## src/rtl/id_ex_stage.sv

```systemverilog
// ID/EX pipeline register: two-entry (main + skid) elastic buffer between decode and execute.
// Optional execute-idle counter enabled by defining ID_EX_BUBBLE_CNT_EN.
module id_ex_stage (
    input  logic        clk,
    input  logic        rst_n,

    input  logic        in_valid,
    output logic        in_ready,
    input  logic [31:0] in_In1,
    input  logic [31:0] in_In2,
    input  logic [1:0]  in_ALU_Op,
    input  logic [2:0]  in_funct3,
    input  logic [6:0]  in_funct7,
    input  logic [4:0]  in_rd,
    input  logic [31:0] in_PC,
    input  logic        in_RegWrite,
    input  logic        in_MemRead,
    input  logic        in_MemWrite,
    input  logic        in_MemtoReg,
    input  logic        in_Branch,

    input  logic        flush,

    output logic        out_valid,
    input  logic        out_ready,
    output logic [31:0] out_In1,
    output logic [31:0] out_In2,
    output logic [1:0]  out_ALU_Op,
    output logic [2:0]  out_funct3,
    output logic [6:0]  out_funct7,
    output logic [4:0]  out_rd,
    output logic [31:0] out_PC,
    output logic        out_RegWrite,
    output logic        out_MemRead,
    output logic        out_MemWrite,
    output logic        out_MemtoReg,
    output logic        out_Branch,

    output logic [15:0] bubble_count
);

    localparam int unsigned DATA_W   = 32;
    localparam int unsigned ALUOP_W  = 2;
    localparam int unsigned F3_W     = 3;
    localparam int unsigned F7_W     = 7;
    localparam int unsigned RD_W     = 5;
    localparam int unsigned BUBBLE_W = 16;

    typedef struct packed {
        logic [DATA_W-1:0]  in1;
        logic [DATA_W-1:0]  in2;
        logic [ALUOP_W-1:0] alu_op;
        logic [F3_W-1:0]    funct3;
        logic [F7_W-1:0]    funct7;
        logic [RD_W-1:0]    rd;
        logic [DATA_W-1:0]  pc;
        logic               reg_write;
        logic               mem_read;
        logic               mem_write;
        logic               mem_to_reg;
        logic               branch;
    } payload_t;

    payload_t main_q, main_d;
    payload_t skid_q, skid_d;
    payload_t in_payload;
    logic     main_valid_q, main_valid_d;
    logic     skid_valid_q, skid_valid_d;
    logic     in_ready_q, in_ready_d;
    logic     accept;
    logic     xfer;

    // Strip side-effecting control bits so an empty main entry presents a bubble.
    function automatic payload_t kill_ctrl(input payload_t p);
        payload_t r;
        r            = p;
        r.reg_write  = 1'b0;
        r.mem_read   = 1'b0;
        r.mem_write  = 1'b0;
        r.mem_to_reg = 1'b0;
        r.branch     = 1'b0;
        return r;
    endfunction

    always_comb begin
        in_payload.in1        = in_In1;
        in_payload.in2        = in_In2;
        in_payload.alu_op     = in_ALU_Op;
        in_payload.funct3     = in_funct3;
        in_payload.funct7     = in_funct7;
        in_payload.rd         = in_rd;
        in_payload.pc         = in_PC;
        in_payload.reg_write  = in_RegWrite;
        in_payload.mem_read   = in_MemRead;
        in_payload.mem_write  = in_MemWrite;
        in_payload.mem_to_reg = in_MemtoReg;
        in_payload.branch     = in_Branch;
    end

    assign accept = in_valid & in_ready_q;
    assign xfer   = main_valid_q & out_ready;

    // Next-state for the two entries; skid is only ever filled while main holds and stalls.
    always_comb begin
        main_d       = main_q;
        skid_d       = skid_q;
        main_valid_d = main_valid_q;
        skid_valid_d = skid_valid_q;

        if (flush) begin
            main_valid_d = 1'b0;
            skid_valid_d = 1'b0;
        end else if (!main_valid_q) begin
            if (accept) begin
                main_d       = in_payload;
                main_valid_d = 1'b1;
            end
        end else if (xfer) begin
            if (skid_valid_q) begin
                main_d       = skid_q;
                skid_valid_d = 1'b0;
            end else if (accept) begin
                main_d = in_payload;
            end else begin
                main_valid_d = 1'b0;
            end
        end else if (accept) begin
            skid_d       = in_payload;
            skid_valid_d = 1'b1;
        end

        if (!main_valid_d) begin
            main_d = kill_ctrl(main_d);
        end
        if (!skid_valid_d) begin
            skid_d = kill_ctrl(skid_d);
        end

        in_ready_d = ~skid_valid_d;
    end

    always_ff @(posedge clk or negedge rst_n) begin
        if (!rst_n) begin
            main_q       <= '0;
            skid_q       <= '0;
            main_valid_q <= 1'b0;
            skid_valid_q <= 1'b0;
            in_ready_q   <= 1'b1;
        end else begin
            main_q       <= main_d;
            skid_q       <= skid_d;
            main_valid_q <= main_valid_d;
            skid_valid_q <= skid_valid_d;
            in_ready_q   <= in_ready_d;
        end
    end

    assign in_ready     = in_ready_q;
    assign out_valid    = main_valid_q;
    assign out_In1      = main_q.in1;
    assign out_In2      = main_q.in2;
    assign out_ALU_Op   = main_q.alu_op;
    assign out_funct3   = main_q.funct3;
    assign out_funct7   = main_q.funct7;
    assign out_rd       = main_q.rd;
    assign out_PC       = main_q.pc;
    assign out_RegWrite = main_q.reg_write;
    assign out_MemRead  = main_q.mem_read;
    assign out_MemWrite = main_q.mem_write;
    assign out_MemtoReg = main_q.mem_to_reg;
    assign out_Branch   = main_q.branch;

`ifdef ID_EX_BUBBLE_CNT_EN
    logic [BUBBLE_W-1:0] bubble_q, bubble_d;

    // Saturating count of edges on which execute had nothing to consume.
    always_comb begin
        bubble_d = bubble_q;
        if (!main_valid_q && (bubble_q != {BUBBLE_W{1'b1}})) begin
            bubble_d = bubble_q + BUBBLE_W'(1);
        end
    end

    always_ff @(posedge clk or negedge rst_n) begin
        if (!rst_n) begin
            bubble_q <= '0;
        end else begin
            bubble_q <= bubble_d;
        end
    end

    assign bubble_count = bubble_q;
`else
    assign bubble_count = BUBBLE_W'(0);
`endif

endmodule

```

## config.mk

```make
export PLATFORM = asap7
export DESIGN_NAME = id_ex_stage
export DESIGN_NICKNAME = d
export VERILOG_FILES = /design/src/rtl/id_ex_stage.sv
export SDC_FILE = /design/constraint.sdc
export NUM_CORES = 1
export LEC_CHECK = 0
export ABC_AREA = 1
export BUFFER_PORTS_ARGS = -buffer_cell BUFx2_ASAP7_75t_R
export CORE_ASPECT_RATIO = 1.25
export CORE_MARGIN = 3
export CORE_UTILIZATION = 45
export CORNER = BC
export CTS_CLUSTER_SIZE = 24
export DETAILED_ROUTE_END_ITERATION = 8
export PLACE_DENSITY_LB_ADDON = 0.2
export SYNTH_ARGS = -nofsm -noshare
export SYNTH_HDL_FRONTEND = slang
export SYNTH_SLANG_ARGS = --single-unit
```

## constraint.sdc

```tcl
# times in ps, capacitances in fF
create_clock -name clk -period 220 [get_ports clk]
set_input_delay 11 -clock clk [delete_from_list [all_inputs] [get_ports clk]]
set_output_delay 11 -clock clk [all_outputs]
set_load 1 [all_outputs]
```

==> metrics.txt, run 1 <==
gpl congestion between 0.5 and 0.6; CP required ~270 ps; yosys warns 1; drt wl/cell roughly 2.0 µm; DRC viols 0; Die Ht between 20 and 30 µm; Yosys cell types 21; period utilization 1.02; Crit Path Class reg2reg; effective utilization at floorplan 0.459; clock-pin slew on the worst setup and hold paths between 15 and 20 ps; DR iter-0 viols between 200 and 300; post-synthesis cell count 1249; I/O Buffers between 200 and 250; vias per std cell around 6; Final Util 0.652; WL final between 4000 and 5000 µm; Worst Hold Depth 6; CTS HTree Levels 1; Crit Path Max Fanout 41; clk buf depth 3; setup ws final -4.55 ps; clock sink total between 200 and 250; ant diodes 0; share of layout cells above drive strength 1 0.388; wire length on M2 roughly 1600 µm; Hold Vio Cnt, Final 0; Worst Skew approximately 8.5 ps; core area slightly below 400 µm²; CP Launch Type register; WP data arrival around 270 ps; 1st-pass router iterations 4; Horiz. Die Dim 24.0 µm; Slew Limit Headroom 0.149; Post-Place Worst Slack roughly 22 ps; Netlist Area Pre-Place 182 µm²; HP Class in2reg; syn avg cell area roughly 0.15 µm²; P_leak 120 nW; final number of setup-violating endpoints 10; status finished with violations; FF+latch count, synth about 240; remaining antenna violation count 0; crit path capture type register; Root Driver BUFx8; Worst VDD drop 10.8 mV; pwr dens 19800 nW/µm²; Skew-Pair Late Insertion Delay approximately 68 ps; total grt overflow 0; Worst-Margin Slew 272 ps; # fillers about 2000; crit path time final between 200 and 250 ps; failing checks negative setup slack; M3 WL post-DR about 2400 µm; DIE AREA around 700 µm²; area added between synthesis and finish 42.1%; area of the multi-input gates roughly 76 µm²; R2R depth 7; HPWL Detailed about 3300 µm; total track usage 0.0812; Max Cap Violations 0; Final #Nets 2371; io pins 259; final slew viol count 0; Cell Rows 82; sequential fraction of the synthesis area 0.498; FMAX ~4500 MHz; via count about 15000; largest net degree at the start of global routing 58; sequential cell area 90.6 µm²; number of global-route vias before repair roughly 13000; M4 wire length just over 600 µm; first-pass GRT wire length 7210 µm; CTS tree built; Inserted Clock Buffers 14
-- sequential cells by signal, summed over array words and instances, names as in the netlist, 2 cells and up --
name	flops
out_PC	32
out_ALU_Op	2
out_funct7	7
out_In1	32
out_funct3	3
skid_q	118
out_rd	5
out_In2	32
-- placed cells by master (no fill, tap or decap) --
master,synthesis,layout
BUFx3,4,43
DFFASRHQNx1,239,239
BUFx5,0,1
NAND2x2,1,3
INVx2,2,1
OR2x2,4,4
NOR2x2,3,4
CKINVDCx6p67,0,1
BUFx16f,0,12
INVx3,1,2
BUFx2,94,776
BUFx8,0,6
NAND2x1,13,12
OAI21x1,278,278
BUFx6f,4,20
NAND3x1,4,4
INVx1,160,160
AO21x1,150,150
BUFx12,0,3
TIEHIx1,1,239
OR3x1,1,1
TIELOx1,1,16
AOI211x1,1,1
NOR2x1,197,196
AOI21x1,83,83
-- path summary, 6_finish.rpt --
kind	endpoint	slack [ps]	start
worst min-delay path	out_In2[26]$_DFFE_PN0P_	1	in_In2[26]
worst max register to register	skid_q[89]$_DFFE_PN0P_	-5	out_valid$_DFF_PN0_
min in group asynchronous	out_In1[0]$_DFFE_PN0P_	5	rst_n
worst max-delay path	skid_q[89]$_DFFE_PN0P_	-5	out_valid$_DFF_PN0_
worst min register to register	skid_q[34]$_DFFE_PN0P_	39	skid_q[34]$_DFFE_PN0P_
max in group asynchronous	in_ready$_DFF_PN1_	63	rst_n
-- worst max-delay path: stages, from the launching register on --
cell and delay [ps]:
DFFASRHQNx1 48, NOR2x1 17, NAND2x2 11, INVx2 12, BUFx3 28, AO21x1 36, OAI21x1 6, BUFx2 15
-- kinds of logic after synthesis --
family / count (synthesis) / synth area share
AO/OA/AOI/OAI: 512 / 0.304
buffers and inverters: 273 / 0.0874
flip-flops: 239 / 0.498
other: 2 / 0.000481
AND/OR/NAND/NOR: 223 / 0.110
-- through the flow --
step	instance area, µm²	power, mW	setup TNS [ps]	hold WS (ps)	std cells
final	259	5.12	-23.1	1.41	2419
after global placement	213	3.54	0	21.6	1859
after CTS	247	5.06	0	-39.4	2259
after detailed placement	213	3.56	0	22.1	1859
after floorplan	193	3.14	0	-14.8	1502
after global routing	259	5.29	-54.9	0.105	2419
-- report_power, final --
group | internal, mW | switching (mW)
logic | 0.771 | 0.855
registers | 1.97 | 0.215
clock network | 0.721 | 0.585
total | 3.46 | 1.66
-- layout make-up --
type | count | area share
inverter | 163 | 0.0278
clock buffer | 22 | 0.0219
sequential | 239 | 0.350
clock inverter | 1 | 0.00135
tie | 255 | 0.0431
tap | 164 | 0.0185
multi-input combinational | 736 | 0.293
timing repair buffer | 839 | 0.245
-- Yosys cell counts --
cell	count	area, µm²
NOR2x1	197	17.2
BUFx2	94	6.85
AOI211x1	1	0.175
NAND3x1	4	0.642
BUFx6f	4	0.583
OR2x2	4	0.350
OR3x1	1	0.0875
NOR2x2	3	0.437
DFFASRHQNx1	239	90.6
OAI21x1	278	32.4
INVx1	160	7.00
AO21x1	150	13.1
BUFx3	4	0.350
NAND2x2	1	0.146
NAND2x1	13	1.14
INVx2	2	0.117
AOI21x1	83	9.68
TIELOx1	1	0.0437
TIEHIx1	1	0.0437
INVx3	1	0.0729
BUFx4f	8	0.933
-- metal layers --
layer,global-route usage,up-vias
M7,0,-
M6,0,0
M5,0.0239,2
M4,0.0371,162
M3,0.170,872
M2,0.165,8140
M1,-,5739
-- timing repair --
action | in CTS | in global routing
hold endpoints to repair | 296 | 189
hold buffers | 377 | 157
setup buffers | 0 | 2
endpoints found under the setup margin | 0 | 34
resized for setup | 0 | 1
No activity file was read; power rests on OpenSTA's default activity.
==> inputs of run 2 (changes only) <==
--- a/config.mk
+++ b/config.mk
@@ -7,7 +7,7 @@
 export LEC_CHECK = 0
 export ABC_AREA = 1
 export BUFFER_PORTS_ARGS = -buffer_cell BUFx2_ASAP7_75t_R
-export CORE_ASPECT_RATIO = 1.25
+export CORE_ASPECT_RATIO = 1.4
 export CORE_MARGIN = 3
 export CORE_UTILIZATION = 45
 export CORNER = BC
==> metrics.txt, run 2 (synthesis results as in run 1) <==
status complete, no violations; Int Power 3.44 mW; commonest non-fill, non-tap cells in the layout BUFx2 (791), OAI21x1 (278), DFFASRHQNx1 (239), TIEHIx1 (239), NOR2x1 (196); first-pass GRT wire length between 7000 and 8000 µm; clock-pin slew on the worst setup and hold paths about 14 ps; WHS roughly 3.8 ps; r2r setup slk just under 7 ps; Root Driver BUFx8; Logic pwr share 0.323; Hold Vio Cnt, Final 0; vias per std cell just over 6; remaining antenna violation count 0; Skew-Pair Late Insertion Delay 63 ps; Cell Rows 87; via count 14900; io pins between 200 and 300; most common cell after layout, fill and taps aside BUFx2; Horiz. Die Dim about 23 µm; number of global-route vias before repair around 13000; final instance area between 200 and 300 µm²; Worst setup endpoint out_In1[18]$_DFFE_PN0P_; clk buf depth 3; total track usage 0.0803; DRC viols 0; RR Endpoint out_In1[18]$_DFFE_PN0P_; Crit Path Max Fanout 33; area added between synthesis and finish 43.0%; CP required 267 ps; I/O Buffers 242; crit path time final around 210 ps; Slew Limit Headroom 0.342; Worst Skew ~5.6 ps; Reg2Reg Launch Point out_valid$_DFF_PN0_; CP Launch Type register; final slew viol count 0; Post-DP Area 214 µm²; Worst-Margin Slew approximately 210 ps; FMAX around 4700 MHz; Die Ht 29.8 µm; Largest register FFs 118; share of layout cells above drive strength 1 0.391; P_leak 122 nW; CTS tree built; Worst Setup SP out_valid$_DFF_PN0_; Final Util 0.654; core area roughly 400 µm²; CTS HTree Levels 1; Final #Nets around 2400; effective utilization at floorplan 0.457; total power 5.10 mW; drt wl/cell between 1.5 and 2 µm; Most flops, register skid_q; Net Sw Power about 1.7 mW; total grt overflow 0; period utilization 0.969; 1st-pass router iterations 4; pwr dens about 20000 nW/µm²; Setup TNS 0 ps; switch share 0.324; HP Class in2reg; final number of setup-violating endpoints 0; R2R depth 7; largest net degree at the start of global routing 115; DR iter-0 viols roughly 190; Max Cap Violations 0; Clock power frac 0.247; HPWL Detailed 3260 µm; crit path capture type register; Worst VDD drop about 8 mV; gpl congestion 0.549; DIE AREA between 600 and 700 µm²; Inserted Clock Buffers 14; WP data arrival 260 ps; clock sink total approximately 240; WL final ~4800 µm; sequential share of power 0.429; Crit Path Class reg2reg; ant diodes 0
[run 2: changes by cell type in the layout (fill, tap and decap cells not counted), moves of 2 or more]
cell,before,now
BUFx2,776,791
BUFx3,43,33
BUFx6f,20,24
INVx4,0,2
[run 2: final cells by class]
| class | instances | area, µm² |
|---|---|---|
| clock buffers | 21 | 5.34 |
| well taps | 174 | 5.07 |
| flip-flops and latches | 239 | 90.6 |
| tie cells | 255 | 11.2 |
| multi-input cells | 735 | 75.6 |
| clock inverters | 2 | 0.408 |
| repair buffers | 850 | 65.0 |
| inverters | 163 | 7.22 |
| fillers | 2010 | 138 |
[run 2: how the worst min path moves through the flow]
stage            startpoint  depth (start not counted)                     end  slack, ps
3_3_place_gp          flush                          2     out_valid$_DFF_PN0_         22
4_1_cts        in_funct7[4]                          3  skid_q[46]$_DFFE_PN0P_        -39
3_5_place_dp          rst_n                          1  out_In2[2]$_DFFE_PN0P_         22
5_1_grt               flush                          6     out_valid$_DFF_PN0_          1
2_1_floorplan         rst_n                          0      in_ready$_DFF_PN1_        -15
6_report              flush                          6     out_valid$_DFF_PN0_          4
[run 2: per-layer routing]
layer,GRT usage,wire (µm),vias up
M1,-,-,5758
M2,0.171,1630,8162
M3,0.157,2320,845
M4,0.0418,656,164
M5,0.0239,207,4
M6,0,0,0
M7,0,0,-
[run 2: what timing repair did]
action / CTS / global route
gates resized for setup: 0 / 2
endpoints found under the hold margin: 310 / 182
setup endpoints to repair: 0 / 97
hold buffers: 379 / 169
setup buffers: 0 / 5
[run 2: worst max-delay path, stage by stage (launching register included)]
cell and delay, ps:
DFFASRHQNx1 45, BUFx3 19, NOR2x2 11, BUFx6f 27, BUFx3 38, NOR2x1 14, AO21x1 20, OAI21x1 9
[run 2: per-stage QoR]
stage | setup slack (ps) | std cells
after floorplan | 33.4 | 1502
after global placement | 21.9 | 1863
after detailed placement | 20.8 | 1863
after CTS | 1.53 | 2265
after global routing | -0.196 | 2439
final | 6.77 | 2439
[run 2: power by group through the flow]
stage	clock network, mW	logic, mW	registers, mW
2_1_floorplan	0	0.947	2.19
3_3_place_gp	0	1.32	2.22
3_5_place_dp	0	1.34	2.22
4_1_cts	1.28	1.57	2.19
5_1_grt	1.33	1.75	2.20
6_report	1.26	1.65	2.19
==> inputs of run 3 (changes only) <==
==> constraint.sdc (replaced) <==
# times in ps, capacitances in fF
create_clock -name clk -period 230 [get_ports clk]
set_input_delay 11.5 -clock clk [delete_from_list [all_inputs] [get_ports clk]]
set_output_delay 11.5 -clock clk [all_outputs]
set_load 1 [all_outputs]
==> metrics.txt, run 3 (synthesis results as in run 1) <==
DIE AREA 685 µm²; Most flops, register skid_q; Final #Nets roughly 2400; P_leak roughly 120 nW; io pins between 200 and 300; Worst-Margin Slew about 220 ps; first-pass GRT wire length roughly 7000 µm; sequential cell area 90.6 µm²; RSZ-0062 raised after global routing no; Logic pwr share 0.315; gpl congestion roughly 0.57; DRC viols 0; dpl cells around 1900; total grt overflow 0; WL final 4800 µm; clk buf depth 3; crit path capture type register; final slew viol count 0; Largest register FFs 118; CP Launch Type register; Net Sw Power roughly 1.6 mW; Horiz. Die Dim 23.0 µm; Setup TNS 0 ps; CTS tree built; pwr dens roughly 19000 nW/µm²; crit path time final about 230 ps; largest net degree at the start of global routing 63; # fillers about 2000; fin cells 2410; number of global-route vias before repair between 10000 and 15000; area added between synthesis and finish 41.4%; Cell Rows between 80 and 90; period utilization 0.978; Hold Vio Cnt, Final 0; FMAX 4440 MHz; post-CTS sizing 0; Int Power approximately 3.3 mW; HP Class in2reg; I/O Buffers approximately 240; commonest non-fill, non-tap cells in the layout BUFx2 (767), OAI21x1 (278), DFFASRHQNx1 (239), TIEHIx1 (239), NOR2x1 (196); Crit Path Class reg2reg; Die Ht 29.8 µm; switch share 0.325; effective utilization at floorplan 0.457; Clock power frac 0.251; status complete, no violations; Slew Limit Headroom 0.319; total track usage 0.0799; final number of setup-violating endpoints 0; most common cell after layout, fill and taps aside BUFx2; Max Cap Violations 0; ant diodes 0; clock sink total approximately 240; core area 398 µm²; 1st-pass router iterations 4; DR iter-0 viols approximately 270; share of layout cells above drive strength 1 0.383; Root Driver BUFx8; Worst Skew 7.92 ps; clock-pin slew on the worst setup and hold paths 23 ps; WHS ~1.9 ps; sequential share of power 0.434; vias per std cell approximately 6; Skew-Pair Late Insertion Delay around 66 ps; area of the multi-input gates roughly 76 µm²; CP required roughly 290 ps; WP data arrival between 200 and 300 ps; Crit Path Max Fanout between 40 and 50; Worst VDD drop just over 7 mV; remaining antenna violation count 0; Inserted Clock Buffers 14; drt wl/cell ~2.0 µm; HPWL Detailed around 3300 µm; CTS HTree Levels 1; via count about 15000
run 3: cell count changes in the layout (fill, tap and decap cells not counted), sizes merged:
| cell | change |
|---|---|
| BUF | -28 |
| INV | -1 |
run 3: metal layers:
layer / wire (µm) / GRT usage
M7: 0 / 0
M6: 0 / 0
M3: 2370 / 0.163
M2: 1590 / 0.166
M4: 642 / 0.0398
M5: 187 / 0.0216
run 3: stage by stage:
step | power [mW] | instance area [µm²] | util | worst slack (ps)
3_3_place_gp | 3.38 | 213 | 0.535 | 21.1
2_1_floorplan | 3.00 | 193 | - | 43.4
6_report | 4.82 | 257 | 0.646 | 4.95
3_5_place_dp | 3.40 | 213 | 0.535 | 18.9
4_1_cts | 4.79 | 247 | 0.619 | 1.67
5_1_grt | 4.98 | 257 | 0.646 | 3.38
run 3: power groups by stage:
stage	Clock, mW	Sequential, mW	Combinational [mW]
3_3_place_gp	0	2.12	1.26
6_report	1.21	2.09	1.52
5_1_grt	1.27	2.11	1.60
3_5_place_dp	0	2.13	1.28
4_1_cts	1.23	2.10	1.47
2_1_floorplan	0	2.10	0.906
run 3: path summary, 6_finish.rpt:
| kind | from | endpoint | slack [ps] | depth (start not counted) |
|---|---|---|---|---|
| max | skid_valid_q$_DFF_PN0_ | out_In1[7]$_DFFE_PN0P_ | 5 | 5 |
| min | out_ready | skid_valid_q$_DFF_PN0_ | 2 | 5 |
| max reg2reg | skid_valid_q$_DFF_PN0_ | out_In1[7]$_DFFE_PN0P_ | 5 | 5 |
| min reg2reg | skid_q[26]$_DFFE_PN0P_ | skid_q[26]$_DFFE_PN0P_ | 39 | 1 |
| max in group asynchronous | rst_n | in_ready$_DFF_PN1_ | 91 | 5 |
| min in group asynchronous | rst_n | out_In2[2]$_DFFE_PN0P_ | 5 | 5 |
run 3: worst max-delay path, stage by stage, from the launching register on:
cell and delay, ps:
DFFASRHQNx1 54, NOR2x2 24, NOR2x2 22, BUFx6f 24, OAI21x1 27, OAI21x1 12
run 3: repair_timing:
item,in CTS,in global routing
hold buffers,378,146
setup buffers,0,2
endpoints found under the hold margin,298,201
endpoints found under the setup margin,0,5
run 3: final cells by class:
cell class,instances,area share
repair buffers,822,0.241
well taps,174,0.0197
inverters,163,0.0280
clock buffers,21,0.0210
multi-input cells,735,0.294
flip-flops and latches,239,0.352
clock inverters,1,0.00125
tie cells,255,0.0433
